File: config.mk
export PLATFORM = asap7
export DESIGN_NAME = sub32_seq_flat
export DESIGN_NICKNAME = d
export VERILOG_FILES = /design/src/rtl/sub32_seq_if.sv /design/src/rtl/sub32_seq.sv /design/src/flat_wrapper.sv
export SDC_FILE = /design/constraint.sdc
export NUM_CORES = 1
export LEC_CHECK = 0
export BUFFER_PORTS_ARGS = -buffer_cell BUFx4_ASAP7_75t_R
export CAP_MARGIN = 10
export CORE_UTILIZATION = 50
export CORNER = TC
export CTS_CLUSTER_DIAMETER = 10
export DETAILED_ROUTE_END_ITERATION = 7
export PLACE_DENSITY_LB_ADDON = 0.05
export SETUP_SLACK_MARGIN = 15.0
export SLEW_MARGIN = 30
export SYNTH_ARGS = -nofsm -noshare
export SYNTH_HDL_FRONTEND = slang
export SYNTH_SLANG_ARGS = --single-unit
File: constraint.sdc
# times in ps, capacitances in fF
create_clock -name clk -period 620 [get_ports clk]
set_input_delay 93 -clock clk [delete_from_list [all_inputs] [get_ports clk]]
set_output_delay 93 -clock clk [all_outputs]
set_load 1 [all_outputs]
File: src/rtl/sub32_seq_if.sv
// Valid/ready operand and result bundle for the slice-serial subtractor.
interface sub32_seq_if #(
    parameter int WIDTH = 32
);
    logic             in_valid;
    logic             in_ready;
    logic [WIDTH-1:0] a;
    logic [WIDTH-1:0] b;
    logic             out_valid;
    logic             out_ready;
    logic [WIDTH-1:0] diff;
    logic             borrow;
    logic             ovf;

    modport master (
        output in_valid, a, b, out_ready,
        input  in_ready, out_valid, diff, borrow, ovf
    );

    modport slave (
        input  in_valid, a, b, out_ready,
        output in_ready, out_valid, diff, borrow, ovf
    );
endinterface

File: src/rtl/sub32_seq.sv
// Multi-cycle subtractor: diff = a + ~b + 1 using one SLICE-bit adder reused
// over WIDTH/SLICE cycles, low slice first, carry registered between slices.
//
//   state | meaning
//   IDLE  | ready for operands, no result presented
//   RUN   | one slice added per cycle, idx selects the slice
//   DONE  | result held on diff/borrow/ovf until out_ready
module sub32_seq #(
    parameter int WIDTH = 32,
    parameter int SLICE = 16
) (
    input  logic        clk,
    input  logic        areset_n,
    sub32_seq_if.slave  bus
);
    localparam int NSLICE = WIDTH / SLICE;
    localparam int IDXW   = (NSLICE > 1) ? $clog2(NSLICE) : 1;
    localparam logic [IDXW-1:0] LAST_IDX = IDXW'(NSLICE - 1);

    generate
        if (WIDTH % SLICE != 0) begin : g_bad_width
            $error("sub32_seq: WIDTH must be a multiple of SLICE");
        end
    endgenerate

    typedef enum logic [1:0] {IDLE, RUN, DONE} state_t;

    state_t            state, state_nxt;
    logic              accept, in_ready_c, out_valid_c;
    logic              last_slice;
    logic [WIDTH-1:0]  a_r, nb_r, diff_r;
    logic              carry_r, borrow_r, ovf_r;
    logic [IDXW-1:0]   idx;
    logic [SLICE-1:0]  a_sl, nb_sl, s_sl;
    logic              c_out;

    always_comb begin
        a_sl          = a_r[int'(idx)*SLICE +: SLICE];
        nb_sl         = nb_r[int'(idx)*SLICE +: SLICE];
        {c_out, s_sl} = {1'b0, a_sl} + {1'b0, nb_sl} + (SLICE+1)'(carry_r);
        last_slice    = (idx == LAST_IDX);
    end

    always_ff @(posedge clk or negedge areset_n) begin
        if (!areset_n) begin
            state <= IDLE;
        end else begin
            state <= state_nxt;
        end
    end

    always_comb begin
        state_nxt   = state;
        in_ready_c  = 1'b0;
        out_valid_c = 1'b0;
        accept      = 1'b0;
        case (state)
            IDLE: begin
                in_ready_c = 1'b1;
                if (bus.in_valid) begin
                    accept    = 1'b1;
                    state_nxt = RUN;
                end
            end
            RUN: begin
                if (last_slice) begin
                    state_nxt = DONE;
                end
            end
            DONE: begin
                out_valid_c = 1'b1;
                if (bus.out_ready) begin
                    state_nxt = IDLE;
                end
            end
            default: state_nxt = IDLE;
        endcase
    end

    always_ff @(posedge clk or negedge areset_n) begin
        if (!areset_n) begin
            a_r      <= '0;
            nb_r     <= '0;
            diff_r   <= '0;
            carry_r  <= 1'b0;
            borrow_r <= 1'b0;
            ovf_r    <= 1'b0;
            idx      <= '0;
        end else if (accept) begin
            a_r     <= bus.a;
            nb_r    <= ~bus.b;
            carry_r <= 1'b1;
            idx     <= '0;
        end else if (state == RUN) begin
            diff_r[int'(idx)*SLICE +: SLICE] <= s_sl;
            carry_r <= c_out;
            idx     <= last_slice ? '0 : idx + 1'b1;
            if (last_slice) begin
                borrow_r <= ~c_out;
                // a and b differ in sign exactly when a and ~b share an MSB
                ovf_r    <= (a_r[WIDTH-1] == nb_r[WIDTH-1]) && (s_sl[SLICE-1] != a_r[WIDTH-1]);
            end
        end
    end

    assign bus.in_ready  = in_ready_c;
    assign bus.out_valid = out_valid_c;
    assign bus.diff      = diff_r;
    assign bus.borrow    = borrow_r;
    assign bus.ovf       = ovf_r;
endmodule

File: src/flat_wrapper.sv
// flat-port wrapper written by rule: the top's interface ports become plain ports
module sub32_seq_flat 
#(
    parameter int WIDTH = 32,
    parameter int SLICE = 16
)
  (clk, areset_n, bus_in_valid, bus_a, bus_b, bus_out_ready, bus_in_ready, bus_out_valid, bus_diff, bus_borrow, bus_ovf);
  sub32_seq_if #(.WIDTH(WIDTH)) bus_i ();
  input  logic clk;
  input  logic areset_n;
  input wire logic [$bits(bus_i.in_valid)-1:0] bus_in_valid;
  input wire logic [$bits(bus_i.a)-1:0] bus_a;
  input wire logic [$bits(bus_i.b)-1:0] bus_b;
  input wire logic [$bits(bus_i.out_ready)-1:0] bus_out_ready;
  output wire logic [$bits(bus_i.in_ready)-1:0] bus_in_ready;
  output wire logic [$bits(bus_i.out_valid)-1:0] bus_out_valid;
  output wire logic [$bits(bus_i.diff)-1:0] bus_diff;
  output wire logic [$bits(bus_i.borrow)-1:0] bus_borrow;
  output wire logic [$bits(bus_i.ovf)-1:0] bus_ovf;
  assign bus_i.in_valid = bus_in_valid;
  assign bus_i.a = bus_a;
  assign bus_i.b = bus_b;
  assign bus_i.out_ready = bus_out_ready;
  assign bus_in_ready = bus_i.in_ready;
  assign bus_out_valid = bus_i.out_valid;
  assign bus_diff = bus_i.diff;
  assign bus_borrow = bus_i.borrow;
  assign bus_ovf = bus_i.ovf;
  sub32_seq #(.WIDTH(WIDTH), .SLICE(SLICE)) u_core (.clk(clk), .areset_n(areset_n), .bus(bus_i));
endmodule
File: asap7_excerpts/config.mk
# From asap7/config.mk (excerpt)
# A value set with ?= is a default, which the design's own settings replace.
export DONT_USE_CELLS          = *x1p*_ASAP7* *xp*_ASAP7*
export DONT_USE_CELLS          += SDF* ICG*
export PLACE_DENSITY ?= 0.60
export MIN_ROUTING_LAYER       ?= M2
export MIN_CLK_ROUTING_LAYER   ?= M4
export MAX_ROUTING_LAYER       ?= M7
File: asap7_excerpts/tech.lef
# From asap7/lef/asap7_tech_1x_201209.lef (excerpt)
LAYER M1
  TYPE ROUTING ;
  DIRECTION VERTICAL ;
  PITCH 0.036 ;
  WIDTH 0.018 ;
END M1
LAYER M2
  TYPE ROUTING ;
  DIRECTION HORIZONTAL ;
  WIDTH 0.018 ;
  PITCH 0.045 0.036 ;
END M2
LAYER M3
  TYPE ROUTING ;
  DIRECTION VERTICAL ;
  PITCH 0.036 ;
  WIDTH 0.018 ;
END M3
LAYER M4
  TYPE ROUTING ;
  DIRECTION HORIZONTAL ;
  PITCH 0.048 ;
  WIDTH 0.024 ;
END M4
LAYER M5
  TYPE ROUTING ;
  DIRECTION VERTICAL ;
  PITCH 0.048 ;
  WIDTH 0.024 ;
END M5
LAYER M6
  TYPE ROUTING ;
  DIRECTION HORIZONTAL ;
  PITCH 0.064 ;
  WIDTH 0.032 ;
END M6
LAYER M7
  TYPE ROUTING ;
  DIRECTION VERTICAL ;
  PITCH 0.064 ;
  WIDTH 0.032 ;
  TYPE ROUTING ;
  DIRECTION VERTICAL ;
END M7
# From asap7/lef/asap7sc7p5t_28_R_1x_220121a.lef (excerpt)
SITE asap7sc7p5t
  CLASS CORE ;
  SIZE 0.054 BY 0.270 ;
END asap7sc7p5t
File: asap7_excerpts/setRC.tcl
# From asap7/setRC.tcl (excerpt)
# Resistance in kohm and capacitance in fF, per um of wire. Final timing uses extracted values instead.
set_layer_rc -layer M2 -resistance 4.62311E-02 -capacitance 1.84542E-01
set_layer_rc -layer M3 -resistance 3.63251E-02 -capacitance 1.53955E-01
set_layer_rc -layer M4 -resistance 2.03083E-02 -capacitance 1.89434E-01
set_layer_rc -layer M5 -resistance 1.93005E-02 -capacitance 1.71593E-01
set_layer_rc -layer M6 -resistance 1.18619E-02 -capacitance 1.76146E-01
set_layer_rc -layer M7 -resistance 1.25311E-02 -capacitance 1.47030E-01
set_wire_rc -signal -resistance 3.23151E-02 -capacitance 1.73323E-01
set_wire_rc -clock -resistance 5.13971E-02 -capacitance 1.44549E-01
File: asap7_excerpts/cells.lib
/* Parts of the Liberty data used for synthesis and timing (excerpt, values as in the source).
   Cells: for some kinds of gate, the type with the most instances after synthesis of run 1. Some
   cells of the worst setup path after layout of run 1 are included. Delay tables are given for some
   arcs of that path, cut to the rows and columns near its slews and loads. Of an arc's conditions,
   only those that set its delay on the path are kept. The other tables are samples, cut to their
   first index points. All files have the units and conditions of the first. Other cells, attributes
   and tables are omitted. */
/* asap7/lib/NLDM/asap7sc7p5t_AO_RVT_TT_nldm_211120.lib.gz */
library (asap7sc7p5t_AO_RVT_TT_nldm_211120) {
  delay_model : table_lookup;
  capacitive_load_unit (1,ff);
  leakage_power_unit : "1pW";
  time_unit : "1ps";
  voltage_unit : "1V";
  input_threshold_pct_fall : 50;
  input_threshold_pct_rise : 50;
  nom_temperature : 25;
  nom_voltage : 0.7;
  output_threshold_pct_fall : 50;
  output_threshold_pct_rise : 50;
  slew_lower_threshold_pct_fall : 10;
  slew_lower_threshold_pct_rise : 10;
  slew_upper_threshold_pct_fall : 90;
  slew_upper_threshold_pct_rise : 90;
  operating_conditions (PVT_0P7V_25C) {
    process : 1;
    temperature : 25;
    voltage : 0.7;
  }
  lu_table_template (delay_template_7x7_x1) {
    variable_1 : input_net_transition;
    variable_2 : total_output_net_capacitance;
  }
  cell (AO21x1_ASAP7_75t_R) {
    area : 0.08748;
    leakage_power () {
      value : 121.333;
    }
    pin (Y) {
      direction : output;
      function : "(A1 * A2) + (B)";
      timing () {
        related_pin : "B";
        timing_sense : positive_unate;
        timing_type : combinational;
        when : "(!A1 * A2)";
        cell_fall (delay_template_7x7_x1) {
          index_1 ("10, 20");
          index_2 ("1.44, 2.88, 5.76");
          values ( \
            "25.1099, 30.3734, 40.0511", \
            "27.6486, 32.9208, 42.6057" \
          );
        }
      }
    }
    pin (A1) {
      direction : input;
      capacitance : 0.556025;
    }
    pin (A2) {
      direction : input;
      capacitance : 0.57002;
    }
    pin (B) {
      direction : input;
      capacitance : 0.570737;
    }
  }
}
/* asap7/lib/NLDM/asap7sc7p5t_OA_RVT_TT_nldm_211120.lib.gz */
library (asap7sc7p5t_OA_RVT_TT_nldm_211120) {
  lu_table_template (delay_template_7x7_x1) {
    variable_1 : input_net_transition;
    variable_2 : total_output_net_capacitance;
  }
  cell (OA211x2_ASAP7_75t_R) {
    area : 0.11664;
    pin (Y) {
      direction : output;
      function : "(A1 * B * C) + (A2 * B * C)";
      timing () {
        related_pin : "A2";
        timing_sense : positive_unate;
        timing_type : combinational;
        cell_fall (delay_template_7x7_x1) {
          index_1 ("20, 40, 80");
          index_2 ("1.44, 2.88, 5.76");
          values ( \
            "35.7935, 39.7477, 46.1009", \
            "42.454, 46.3592, 52.7151", \
            "53.2941, 57.3994, 63.9327" \
          );
        }
      }
      timing () {
        related_pin : "B";
        timing_sense : positive_unate;
        timing_type : combinational;
        when : "(A1 * A2 * C)";
        cell_fall (delay_template_7x7_x1) {
          index_1 ("5, 10, 20, 40");
          index_2 ("1.44, 2.88");
          values ( \
            "35.09, 39.0991", \
            "36.8354, 40.8781", \
            "40.1358, 44.159", \
            "47.7278, 51.6978" \
          );
        }
      }
    }
    pin (A1) {
      direction : input;
      capacitance : 0.488092;
    }
    pin (A2) {
      direction : input;
      capacitance : 0.516908;
    }
    pin (B) {
      direction : input;
      capacitance : 0.393812;
    }
    pin (C) {
      direction : input;
      capacitance : 0.404454;
    }
  }
}
/* asap7/lib/NLDM/asap7sc7p5t_SEQ_RVT_TT_nldm_220123.lib */
library (asap7sc7p5t_SEQ_RVT_TT_nldm_220123) {
  lu_table_template (delay_template_7x7) {
    variable_1 : input_net_transition;
    variable_2 : total_output_net_capacitance;
  }
  power_lut_template (passive_power_template_7x1) {
    variable_1 : input_transition_time;
  }
  cell (DFFASRHQNx1_ASAP7_75t_R) {
    area : 0.37908;
    leakage_power () {
      value : 288.555;
    }
    pin (QN) {
      direction : output;
      function : "IQN";
      timing () {
        related_pin : "CLK";
        timing_sense : non_unate;
        timing_type : rising_edge;
        cell_fall (delay_template_7x7) {
          index_1 ("20, 40");
          index_2 ("11.52, 23.04");
          values ( \
            "107.359, 146.133", \
            "113.046, 151.79" \
          );
        }
      }
    }
    pin (CLK) {
      direction : input;
      capacitance : 0.462899;
      internal_power () {
        when : "(!D * !RESETN * !SETN * !QN)";
        rise_power (passive_power_template_7x1) {
          index_1 ("5, 10");
          values ( \
            "0.267014, 0.264108" \
          );
        }
      }
    }
    pin (D) {
      direction : input;
      capacitance : 0.561679;
    }
    pin (RESETN) {
      direction : input;
      capacitance : 0.73979;
    }
    pin (SETN) {
      direction : input;
      capacitance : 1.07945;
    }
    ff (IQN,IQNN) {
      clear : "!SETN";
      clocked_on : "CLK";
      next_state : "!D";
      preset : "!RESETN";
    }
  }
}
/* asap7/lib/NLDM/asap7sc7p5t_SIMPLE_RVT_TT_nldm_211120.lib.gz */
library (asap7sc7p5t_SIMPLE_RVT_TT_nldm_211120) {
  lu_table_template (delay_template_7x7_x1) {
    variable_1 : input_net_transition;
    variable_2 : total_output_net_capacitance;
  }
  power_lut_template (power_template_7x7_x1) {
    variable_1 : input_transition_time;
    variable_2 : total_output_net_capacitance;
  }
  cell (AND2x2_ASAP7_75t_R) {
    area : 0.08748;
    leakage_power () {
      value : 149.786;
    }
    pin (Y) {
      direction : output;
      function : "(A * B)";
      timing () {
        related_pin : "A";
        timing_sense : positive_unate;
        timing_type : combinational;
        cell_fall (delay_template_7x7_x1) {
          index_1 ("40, 80, 160, 320");
          index_2 ("1.44, 2.88, 5.76");
          values ( \
            "32.0602, 35.2617, 40.5906", \
            "42.0096, 45.4473, 51.0381", \
            "56.0245, 59.8294, 65.762", \
            "75.3548, 79.7091, 86.2756" \
          );
        }
      }
      internal_power () {
        related_pin : "B";
        rise_power (power_template_7x7_x1) {
          index_1 ("5, 10, 20");
          index_2 ("1.44, 2.88");
          values ( \
            "0.175097, 0.183024", \
            "0.171715, 0.179555", \
            "0.165623, 0.170173" \
          );
        }
      }
    }
    pin (A) {
      direction : input;
      capacitance : 0.483326;
    }
    pin (B) {
      direction : input;
      capacitance : 0.526322;
    }
  }
  cell (FAx1_ASAP7_75t_R) {
    area : 0.20412;
    pin (CON) {
      direction : output;
      function : "(!A * !B) + (!A * !CI) + (!B * !CI)";
      timing () {
        related_pin : "CI";
        timing_sense : negative_unate;
        timing_type : combinational;
        when : "(A * !B)";
        cell_fall (delay_template_7x7_x1) {
          index_1 ("40, 80");
          index_2 ("2.88, 5.76");
          values ( \
            "38.1638, 54.9147", \
            "50.0536, 68.5818" \
          );
        }
      }
    }
    pin (SN) {
      direction : output;
      function : "(A * B * !CI) + (A * !B * CI) + (!A * B * CI) + (!A * !B * !CI)";
    }
    pin (A) {
      direction : input;
      capacitance : 1.82696;
    }
    pin (B) {
      direction : input;
      capacitance : 1.99671;
    }
    pin (CI) {
      direction : input;
      capacitance : 1.49446;
    }
  }
  cell (NOR2x1_ASAP7_75t_R) {
    area : 0.08748;
    leakage_power () {
      value : 82.0628;
    }
    pin (Y) {
      direction : output;
      function : "(!A * !B)";
    }
    pin (A) {
      direction : input;
      capacitance : 1.00136;
    }
    pin (B) {
      direction : input;
      capacitance : 1.01718;
    }
  }
}
Word-level counts from Yosys, hierarchy flattened --
Cells that the tools add are included.
Word-level totals: input bits 68, register bits after elaboration 102
Operators by class: add/subtract/negate cells 4, mux-type cells 14, bitwise operators 3, shift-type cells 4, reduce and logical (&&, ||, !) cells 6, eq/ne operators 7
Operators by type and width (count):
- 32-bit by 6-bit variable part select with 16-bit output | 2
- 5-bit negation with 33-bit output | 1
- 16-bit by 33-bit variable shift with 32-bit output, first input constant | 1
- 16-bit by 33-bit variable part select with 32-bit output | 1
- 32-bit bitwise mux | 1
- 32-bit NOT | 1
- 16-bit by 16-bit adder with 17-bit output | 1
- 17-bit by 1-bit adder with 17-bit output | 1
- 1-bit two-way mux | 9
- 2-bit two-way mux | 3
- 2-bit one-hot mux with 3 select lines | 1
- 3-bit AND reduction | 2
- 2-bit != test, second input constant | 2
- 2-bit by 1-bit == test with 1-bit output, second input constant | 1
- 2-bit == test, second input constant | 1
- 2-bit zero test | 1
- 2-bit by 1-bit != test with 1-bit output, second input constant | 1
- 1-bit NOT | 2
- 2-bit AND reduction | 1
- 2-bit nonzero test | 1
- 1-bit adder, second input constant | 1
- 1-bit == test | 1
- 1-bit logical AND | 1
- 1-bit != test | 1

Logic depth before layout (Yosys ltp) --
Gate-level depths: netlist of run 1.
word-level depth 5, mapped depth 15, mapped depth without buffers 12

Worst setup path after synthesis of run 1 --
OpenSTA, ideal clock, no wires.
path kind register to register, start point register u_core.idx, end point register u_core.carry_r, path slack 55.5 ps, library setup time 25.3 ps, arrival 539.2 ps, stages on the path, launching flop included 16, path through DFFASRHQNx1 > BUFx2 > BUFx2 > BUFx2 > AND2x2 > AO21x1 > FAx1 > FAx1 > AO21x1 > OA211x2 > OA21x2 > OA21x2 > MAJx2 > OA21x2 > OA211x2 > AOI22x1
Between the ends: cells in the longest elaborated chain, start to end 5, elaborated cells on any way between the ends 6, classes of those cells add/sub: 2; shift: 2; mux: 2
RTL lines:
- start, declared | RTL line sub32_seq.sv:33 | logic [IDXW-1:0] idx;
- start signal, assigned | RTL line sub32_seq.sv:97 | idx <= last_slice ? '0 : idx + 1'b1;
- 32-bit by 6-bit variable part select with 16-bit output (on tied branches) | RTL line sub32_seq.sv:38, sub32_seq.sv:39
- 16-bit by 16-bit adder with 17-bit output * | RTL line sub32_seq.sv:40 | {c_out, s_sl} = {1'b0, a_sl} + {1'b0, nb_sl} + (SLICE+1)'(carry_r);
- 17-bit by 1-bit adder with 17-bit output * | RTL line sub32_seq.sv:40
- 1-bit two-way mux * | RTL line sub32_seq.sv:94 | end else if (state == RUN) begin
- 1-bit two-way mux * | RTL line sub32_seq.sv:89 | end else if (accept) begin
- end signal, assigned | RTL line sub32_seq.sv:96 | carry_r <= c_out;
- end, declared | RTL line sub32_seq.sv:32 | logic carry_r, borrow_r, ovf_r;
Mark *: on every way between the ends. The rest lies on a longest branch, timed or not. The select of a mux whose other input is x is not followed. A chain may end at the register's enable or synchronous reset.

Worst setup path after layout of run 1 --
Same ends and word-level chain as after synthesis.

Use of the excerpt's cells after synthesis of run 1 --
Instances and area:
- DFFASRHQNx1 | count 102, area 38.666 um^2
- AND2x2 | count 87, area 7.611 um^2
- AO21x1 | count 73, area 6.386 um^2
- NOR2x1 | count 48, area 4.199 um^2
- OA211x2 | count 6, area 0.700 um^2
- FAx1 | count 2, area 0.408 um^2
- types not in the excerpt (35) | count 300, area 30.924 um^2
- all cells | count 618, area 88.894 um^2

Cell delays on the worst setup path of the routed design of run 1 --
With extracted wires. A load is pins plus wire; the timer also models wire resistance, so a delay can differ from the table's value at that load.
Start of the path: path kind register to register, launch clock arrival 66.5 ps
Arcs:
- DFFASRHQNx1 | pins CLK->QN, transitions rise->fall, input wire delay 0.0 ps, slew at the input 30.2 ps, fanout 19, load capacitance 14.20 fF, cell delay 117.5 ps
- AND2x2 | pins A->Y, transitions fall->fall, input wire delay 1.6 ps, slew at the input 116.8 ps, fanout 1, load capacitance 0.63 fF, cell delay 46.4 ps
- AO21x1 | pins B->Y, transitions fall->fall, input wire delay 0.0 ps, slew at the input 11.4 ps, fanout 1, load capacitance 2.05 fF, cell delay 27.6 ps
- FAx1 | pins B->CON, transitions fall->rise, input wire delay 0.1 ps, slew at the input 19.4 ps, fanout 2, load capacitance 2.21 fF, cell delay 36.9 ps
- FAx1 | pins CI->CON, transitions rise->fall, input wire delay 0.1 ps, slew at the input 59.5 ps, fanout 5, load capacitance 3.64 fF, cell delay 48.5 ps
- AO21x1 | pins A2->Y, transitions fall->fall, input wire delay 0.3 ps, slew at the input 64.6 ps, fanout 1, load capacitance 0.60 fF, cell delay 32.0 ps
- OA211x2 | pins B->Y, transitions fall->fall, input wire delay 0.1 ps, slew at the input 10.5 ps, fanout 1, load capacitance 0.63 fF, cell delay 34.7 ps
- OA21x2 | pins A1->Y, transitions fall->fall, input wire delay 0.0 ps, slew at the input 15.6 ps, fanout 4, load capacitance 3.55 fF, cell delay 31.2 ps
- OA21x2 | pins A1->Y, transitions fall->fall, input wire delay 0.4 ps, slew at the input 18.9 ps, fanout 1, load capacitance 1.01 fF, cell delay 26.3 ps
- MAJx2 | pins C->Y, transitions fall->fall, input wire delay 0.1 ps, slew at the input 9.9 ps, fanout 2, load capacitance 1.75 fF, cell delay 29.4 ps
- OA21x2 | pins A1->Y, transitions fall->fall, input wire delay 0.1 ps, slew at the input 13.7 ps, fanout 5, load capacitance 4.65 fF, cell delay 32.7 ps
- OA211x2 | pins A2->Y, transitions fall->fall, input wire delay 0.5 ps, slew at the input 23.4 ps, fanout 2, load capacitance 1.87 fF, cell delay 38.1 ps
- AOI22x1 | pins A2->Y, transitions fall->rise, input wire delay 0.1 ps, slew at the input 17.0 ps, fanout 1, load capacitance 0.81 fF, cell delay 15.4 ps
At the end point: arrival 586.7 ps, required time 667.8 ps, path slack 81.1 ps

==> impl_metrics.yaml, run 1 <==
outcome:
  run_status: "finished, final reports clean"
floorplanning:
  std_cell_rows: 49
  fp.dieW_um: 15.33
  initial_core_util: 0.5058
  die_y_um: 15.33
  dieArea_um2: 235.1
  io_pins: 104
  core_area_um2: 175.7
clocking:
  htreeDepth: 3
  root_buffer: "BUFx4"
  hold_buffers: 0
  cts_buffers: 9
  cts.sinks: 102
  post-cts-setup-buffer-count: 0
  clockBufferDepth: 2
  clk_pin_slew_worst_paths_ps: 30
  cts_resized: 0
  clock_latency_ps: 67
  cts_tree: "built"
sta:
  timing.slew.headroom: 0.3776
  skew_ps: 5.290
  postLayoutSetupSlackWorst_ps: 81.05
  period_minus_slack_ps: 538.9
  rsz0062_at_grt: "no"
  min_period_over_period: 0.8693
  worst_slew_pin_slew_ps: 199.2
  setup_viol: 0
  finalHoldViolations: 0
  maxSlewViolCount: 0
  setup_tns_ps: 0
  fmax_mhz: 1855
global_route:
  grt_max_degree: 99
  grt_util_all_layers: 0.08922
  grt_pass1_wl_um: 2706
  overflow: 0
  grt_pass1_vias: 5613
finish:
  fin_nets: 880
  drive_gt1_frac: 0.3951
  area_growth_pct: 20.62
  antenna_cells: 0
place:
  dp_hpwl_um: 1268
  port_buffers: 103
  preCtsSetupSlack_ps: 80.26
  place.gp.congestion: 0.5385
min_path:
  hp-class: "in2reg"
yosys:
  synth_cell_types: 41
  synth-main-ff-cell: "DFFASRHQNx1"
  syn_area_um2: 88.89
  netlist_instances: 618
  ys_warn_count: 1
  async_flop_share: 1.000
  synth_seq_area_share: 0.4350
  synth-seq-cells: 102
  avgSynthCellArea_um2: 0.1438
worst_setup_path:
  path_cells: "AND2x2 > AO21x1 > FAx1 > FAx1 > AO21x1 > OA211x2 > OA21x2 > OA21x2 > MAJx2 > OA21x2 > OA211x2 > AOI22x1"
  cp_common_cell: "OA21x2"
  critPathArrivalTime_ps: 587
  critical_path_class: "reg2reg"
  critPathLaunchType: "register"
  cp_data_required_time_ps: 668
  max_stage_delay_ps: 117
  crit_slowest_cell: "DFFASRHQNx1"
  crit_fanout: 19
  r2r_slack_ps: 81
  end_kind: "register"
route:
  wirelength_um: 1642
  vias_per_cell: 6.512
  ant_nets: 0
  drtPass1Iterations: 4
  wl_per_cell_um: 1.798
  vias: 5945
  drt_iter0_drc: 210
  drcViolationCount: 0
job:
  drv_cap: 0
[Yosys cell counts (2+ instances only)]
| cell type | count | share of area |
|---|---|---|
| XNOR2x2 | 25 | 0.045 |
| AO32x1 | 4 | 0.0052 |
| BUFx6f | 2 | 0.0033 |
| AO211x2 | 3 | 0.0079 |
| INVx1 | 43 | 0.021 |
| OA21x2 | 28 | 0.032 |
| MAJx2 | 10 | 0.015 |
| AO21x2 | 3 | 0.0034 |
| NAND3x1 | 2 | 0.0036 |
| AND4x1 | 5 | 0.0057 |
| AND2x2 | 87 | 0.086 |
| AOI21x1 | 38 | 0.050 |
| DFFASRHQNx1 | 102 | 0.43 |
| AND3x1 | 10 | 0.0098 |
| BUFx2 | 28 | 0.023 |
| OR4x1 | 3 | 0.0034 |
| XOR2x2 | 9 | 0.016 |
| OA211x2 | 6 | 0.0079 |
| NOR2x1 | 48 | 0.047 |
| AOI22x1 | 2 | 0.0033 |
| AOI211x1 | 2 | 0.0039 |
| OAI21x1 | 5 | 0.0066 |
| AO221x1 | 2 | 0.0033 |
| OR2x2 | 17 | 0.017 |
| AO31x2 | 2 | 0.0052 |
| NAND2x1 | 29 | 0.029 |
| AO21x1 | 73 | 0.072 |
| OR3x1 | 16 | 0.016 |
| FAx1 | 2 | 0.0046 |
[final timing paths]
check,startpoint,endpoint,cells past startpoint
min,bus_b[7],u_core.nb_r[7],2
max reg2reg,u_core.idx,u_core.carry_r,12
min in group asynchronous,areset_n,u_core.bus.diff[11],1
max in group asynchronous,areset_n,u_core.a_r[16],2
max,u_core.idx,u_core.carry_r,12
min reg2reg,u_core.nb_r[13],u_core.nb_r[13],1
[through the flow]
stage	instance area (um^2)	std cells	utilization	hold WS [ps]
6_report	107.2	913	0.6101	37.10
4_1_cts	106.8	912	0.6076	34.24
3_3_place_gp	104.8	894	0.5961	57.78
3_5_place_dp	105.0	896	0.5977	56.75
5_1_grt	107.2	913	0.6101	31.43
2_1_floorplan	93.31	719	-	54.63
[cells in the final DEF (no fill, tap or decap), drive strengths merged, types with 3 or more instances in the layout]
master / Yosys / routed
AND2: 87 / 87
XNOR2: 26 / 26
AO32: 4 / 4
OR2: 17 / 17
NAND2: 29 / 29
OA211: 6 / 6
AO221: 3 / 3
OR3: 16 / 16
NOR2: 48 / 48
AO211: 3 / 3
AND3: 10 / 10
BUF: 31 / 123
OAI21: 5 / 5
XOR2: 9 / 9
MAJ: 10 / 10
AOI21: 38 / 38
TIEHI: 1 / 102
OR4: 3 / 3
AND4: 5 / 5
AO21: 76 / 76
DFFASRHQN: 102 / 102
INV: 44 / 48
OA21: 28 / 28
[registers in the layout (all words and copies together) (netlist names)]
signal,flops
u_core.idx,1
u_core.state,2
u_core.nb_r,32
u_core.bus.ovf,1
u_core.bus.borrow,1
u_core.bus.diff,32
u_core.a_r,32
u_core.carry_r,1
[layout make-up]
| class | count | area, um^2 |
|---|---|---|
| timing repair buffer | 111 | 11.74 |
| clock buffer | 12 | 1.400 |
| multi-input combinational | 440 | 45.82 |
| clock inverter | 4 | 0.3353 |
| inverter | 44 | 1.939 |
| fill | 989 | 68.53 |
| tie | 102 | 4.461 |
| sequential | 102 | 38.67 |
| tap | 98 | 2.858 |
[logic make-up (layout without fill, tap and decap cells)]
| group | after synthesis | in the layout | synth area share |
|---|---|---|---|
| other | 1 | 102 | 0.0004920 |
| AO/OA/AOI/OAI | 175 | 175 | 0.2145 |
| XOR/XNOR | 35 | 35 | 0.06331 |
| buffers and inverters | 75 | 171 | 0.04904 |
| adder cells (fa/ha/maj) | 12 | 12 | 0.01935 |
| AND/OR/NAND/NOR | 218 | 218 | 0.2183 |
| flip-flops | 102 | 102 | 0.4350 |
[routing by layer]
layer	wire, um	vias up	GRT usage
M5	51	0	0.02651
M1	-	2324	-
M6	0	0	0
M2	715	3253	0.2301
M7	0	-	0
M3	735	310	0.1604
M4	140	58	0.02481
[worst max-delay path, delay by kind of cell (launching register included)]
kind,cells,cell delay [ps]
AO/OA/AOI/OAI,8,238
flip-flops,1,117
adder cells (fa/ha/maj),3,115
AND/OR/NAND/NOR,1,46
Power of run 1 is left out: the tool's default activity adds up to more than one toggle a clock period on the data nets, which glitch-free logic cannot reach.
==> run 2: changes to the inputs <==
==> constraint.sdc (replaced) <==
# times in ps, capacitances in fF
create_clock -name clk -period 490 [get_ports clk]
set_input_delay 73.5 -clock clk [delete_from_list [all_inputs] [get_ports clk]]
set_output_delay 73.5 -clock clk [all_outputs]
set_load 1 [all_outputs]
==> run 2 against run 1 <==
Maximum frequency increased by 15%. Wire length is 1.4% higher. Design area grew 0.44%. Via count grew 1.2%. Register-to-register slack worse by 59 ps. First-iteration DRC count is 28% lower. Die area is the same. Critical endpoint unchanged. Flip-flop and latch count is the same. Global-route usage up 0.13 points. Final cell count increased by 0.55%. Core utilization up 0.27 points. Count of clock-buffer cells in the layout did not move.
==> impl_metrics.yaml, run 2 (synthesis results as in run 1) <==
outcome:
  run_status: "finished, final reports clean"
worst_setup_path:
  crit_fanout: 5
  critical_path_class: "reg2reg"
  end_kind: "register"
  critPathLaunchType: "register"
  cp_data_required_time_ps: 542
  critPathArrivalTime_ps: 520
finish:
  multi_input_area_um2: 45.88
  finalNonFillerCells: 918
  area_growth_pct: 21.14
  layout_commonest_cell: "BUFx4"
  n_fill_cell: 965
  drive_gt1_frac: 0.3988
  seq_area_um2: 38.67
  final_cell_mix: "112 x BUFx4, 102 x DFFASRHQNx1, 102 x TIEHIx1"
  fin_nets: 886
  antenna_cells: 0
global_route:
  grt_max_degree: 99
  grt_pass1_vias: 5731
  overflow: 0
  grt_util_all_layers: 0.09055
  grt_pass1_wl_um: 2724
clocking:
  hold_buffers: 0
  clock_latency_ps: 67
  clk_pin_slew_worst_paths_ps: 29
  cts_buffers: 9
  cts_tree: "built"
  root_buffer: "BUFx4"
  clockBufferDepth: 2
  htreeDepth: 3
  cts.sinks: 102
route:
  drcViolationCount: 0
  ant_nets: 0
  wl_per_cell_um: 1.814
  vias_per_cell: 6.557
  wirelength_um: 1665
  drtPass1Iterations: 4
  vias: 6019
  drt_iter0_drc: 151
floorplanning:
  io_pins: 104
  initial_core_util: 0.5058
  fp.dieW_um: 15.33
  core_area_um2: 175.7
  die_y_um: 15.33
  dieArea_um2: 235.1
  std_cell_rows: 49
job:
  drv_cap: 0
sta:
  finalHoldViolations: 0
  skew_ps: 4.521
  setup_viol: 0
  fmax_mhz: 2135
  rsz0062_at_grt: "yes"
  timing.slew.headroom: 0.3728
  min_period_over_period: 0.9559
  maxSlewViolCount: 0
  worst_slew_pin_slew_ps: 200.7
  period_minus_slack_ps: 468.4
min_path:
  hp-class: "in2async"
place:
  placed_cells: 899
  port_buffers: 103
  place.gp.congestion: 0.5510
  dp_hpwl_um: 1259
run 2: timing repair:
action	4_1_cts	5_1_grt
setup buffers	2	0
gates resized for setup	0	0
pin swaps	7	4
endpoints found under the setup margin	2	4
run 2: final cells by class:
| class | instances | share of cell area |
|---|---|---|
| Timing Repair Buffer | 117 | 0.1149 |
| Clock buffer | 12 | 0.01178 |
| Clock inverter | 3 | 0.002166 |
| Sequential cell | 102 | 0.3591 |
| Multi-Input combinational cell | 440 | 0.4261 |
| Inverter | 44 | 0.01801 |
| Tap cell | 98 | 0.02654 |
| Tie cell | 102 | 0.04143 |
run 2: worst paths after layout:
| check | from | to | slack [ps] | cells past startpoint |
|---|---|---|---|---|
| max | u_core.idx | u_core.carry_r | 22 | 12 |
| min | areset_n | u_core.a_r[31] | 5 | 1 |
| max reg2reg | u_core.idx | u_core.carry_r | 22 | 12 |
| min reg2reg | u_core.nb_r[29] | u_core.nb_r[29] | 57 | 1 |
| max in group asynchronous | areset_n | u_core.bus.diff[20] | 384 | 3 |
| min in group clk | bus_b[7] | u_core.nb_r[7] | 19 | 2 |
run 2: per-stage QoR:
step           instance area [um^2]  worst slack [ps]    util  hold WS (ps)  setup TNS, ps
6_report                      107.7             21.63  0.6127         4.998              0
5_1_grt                       107.7             8.075  0.6127        0.4814              0
4_1_cts                       106.9             17.24  0.6084         16.58              0
3_5_place_dp                  105.3             6.883  0.5989         57.55              0
3_3_place_gp                  105.3             16.53  0.5989         56.11              0
2_1_floorplan                 93.65            -40.17       -         52.34         -272.9
run 2: critical path, stage by stage (launching register included):
cell	delay, ps
DFFASRHQNx1	81
AND2x4	29
AO21x1	27
FAx1	41
FAx1	41
AO21x1	31
OA211x2	35
OA21x2	28
OA21x2	25
MAJx2	28
OA21x2	33
OA211x2	37
AOI22x1	16
run 2: layer usage:
layer,part of all wire,wire (um),GRT usage,up-vias
M7,0,0,0,-
M3,0.45,751,0.1659,325
M4,0.090,150,0.02704,66
M1,-,-,-,2335
M6,0,0,0,0
M2,0.42,702,0.2253,3293
M5,0.037,61,0.02954,0
Power of run 2 is left out for the same reason.
==> run 3: changes to the inputs <==
--- a/config.mk
+++ b/config.mk
@@ -7,9 +7,10 @@
 export LEC_CHECK = 0
 export BUFFER_PORTS_ARGS = -buffer_cell BUFx4_ASAP7_75t_R
 export CAP_MARGIN = 10
+export CORE_MARGIN = 3
 export CORE_UTILIZATION = 50
 export CORNER = TC
-export CTS_CLUSTER_DIAMETER = 10
+export CTS_CLUSTER_DIAMETER = 50
 export DETAILED_ROUTE_END_ITERATION = 7
 export PLACE_DENSITY_LB_ADDON = 0.05
 export SETUP_SLACK_MARGIN = 15.0
==> run 3 against run 2 <==
First-iteration DRC count shrank 11%. Core utilization increased by 1.8 points. Sequential share of layout area decreased by 0.27 points. Non-clock buffer count rose by 3. Count of clock-buffer cells in the layout is 2 higher. Die area up 59%. Maximum frequency down 0.44%. Clock skew shrank 0.19 ps. Wire length grew 15%. Global-route usage shrank 2.8 points. Critical path depth stayed put.
==> impl_metrics.yaml, run 3 (synthesis results as in run 1) <==
outcome:
  run_status: "finished, final reports clean"
clocking:
  cts_resized: 0
  root_buffer: "BUFx4"
  clock_latency_ps: 66
  clk_pin_slew_worst_paths_ps: 29
  cts_buffers: 9
  htreeDepth: 3
  clockBufferDepth: 2
  cts_tree: "built"
  cts.sinks: 102
  hold_buffers: 0
route:
  wirelength_um: 1917
  vias: 6088
  wl_per_cell_um: 2.084
  drcViolationCount: 0
  drt_iter0_drc: 134
  ant_nets: 0
  drtPass1Iterations: 4
  vias_per_cell: 6.617
finish:
  fin_nets: 889
  multi_input_area_um2: 45.88
  area_growth_pct: 22.06
  layout_commonest_cell: "BUFx4"
  finalNonFillerCells: 920
  utilization: 0.6303
  final_cell_mix: "112 x BUFx4, 102 x DFFASRHQNx1, 102 x TIEHIx1"
  seq_area_um2: 38.67
  drive_gt1_frac: 0.4017
  n_fill_cell: 965
  antenna_cells: 0
place:
  place.gp.congestion: 0.5369
  port_buffers: 103
  placed_cells: 896
  dp_hpwl_um: 1493
worst_setup_path:
  worstRegToRegCells: 12
  critical_path_class: "reg2reg"
  r2r-end: "u_core.carry_r"
  cp_data_required_time_ps: 538
  critPathLaunchType: "register"
  cp_common_cell: "OA21x2"
  end_kind: "register"
  critPathArrivalTime_ps: 518
  reg2reg_from: "u_core.idx"
  crit_fanout: 5
  crit_slowest_cell: "DFFASRHQNx1"
  path_cells: "AND2x2 > AO21x1 > FAx1 > FAx1 > AO21x1 > OA211x2 > OA21x2 > OA21x2 > MAJx2 > OA21x2 > OA211x2 > AOI22x1"
  r2r_slack_ps: 20
  max_stage_delay_ps: 81
floorplanning:
  dieArea_um2: 373.8
  initial_core_util: 0.5163
  fp.dieW_um: 19.33
  die_y_um: 19.33
  std_cell_rows: 48
  io_pins: 104
  core_area_um2: 172.2
min_path:
  hp-class: "in2async"
global_route:
  grt_max_degree: 99
  grt_util_all_layers: 0.06250
  overflow: 0
  grt_pass1_vias: 5711
  grt_pass1_wl_um: 3010
sta:
  min_period_over_period: 0.9600
  fmax_mhz: 2126
  setup_viol: 0
  rsz0062_at_grt: "yes"
  worst_slew_pin_slew_ps: 203.6
  period_minus_slack_ps: 470.4
  timing.slew.headroom: 0.3637
  finalHoldViolations: 0
  hold_slack_ps: 5.169
  maxSlewViolCount: 0
  skew_ps: 4.331
  setup_tns_ps: 0
job:
  drv_cap: 0
==> run 3: repair_timing <==
item	4_1_cts	5_1_grt
setup buffers	2	3
endpoints found under the setup margin	3	8
pin swaps	1	8
==> run 3: per-layer routing <==
layer	GRT usage	up-vias	wire length, um
M1	-	2342	-
M2	0.1414	3344	745
M3	0.1102	341	834
M4	0.02955	61	232
M5	0.02703	0	105
M6	0	0	0
M7	0	-	0
==> run 3: critical path: cells and delay by family, from the launching register on <==
kind / cells / cell delay, ps
AO/OA/AOI/OAI: 8 / 231
adder cells (fa/ha/maj): 3 / 106
AND/OR/NAND/NOR: 1 / 31
flip-flops: 1 / 81
==> run 3: cell type report <==
| type | instances | area share |
|---|---|---|
| clock buffers | 14 | 0.01424 |
| clock inverters | 2 | 0.001478 |
| inverters | 44 | 0.01787 |
| multi-input cells | 440 | 0.4229 |
| flip-flops and latches | 102 | 0.3564 |
| well taps | 96 | 0.02580 |
| tie cells | 102 | 0.04112 |
| repair buffers | 120 | 0.1203 |
==> run 3: how the worst max path moves through the flow <==
| stage | from | to | depth (start not counted) |
|---|---|---|---|
| 3_5_place_dp | u_core.idx | u_core.carry_r | 12 |
| 6_report | u_core.idx | u_core.carry_r | 12 |
| 2_1_floorplan | u_core.idx | u_core.carry_r | 15 |
| 3_3_place_gp | u_core.idx | u_core.carry_r | 12 |
| 5_1_grt | u_core.idx | u_core.carry_r | 12 |
| 4_1_cts | u_core.idx | u_core.carry_r | 12 |
==> run 3: metrics by stage <==
step / setup WS, ps / instance area, um^2
after floorplan: -40.17 / 93.65
after global placement: 13.91 / 105.2
after detailed placement: 2.650 / 105.2
after CTS: 16.24 / 107.0
after global routing: 6.483 / 108.5
final: 19.58 / 108.5
Power of run 3 is left out for the same reason.
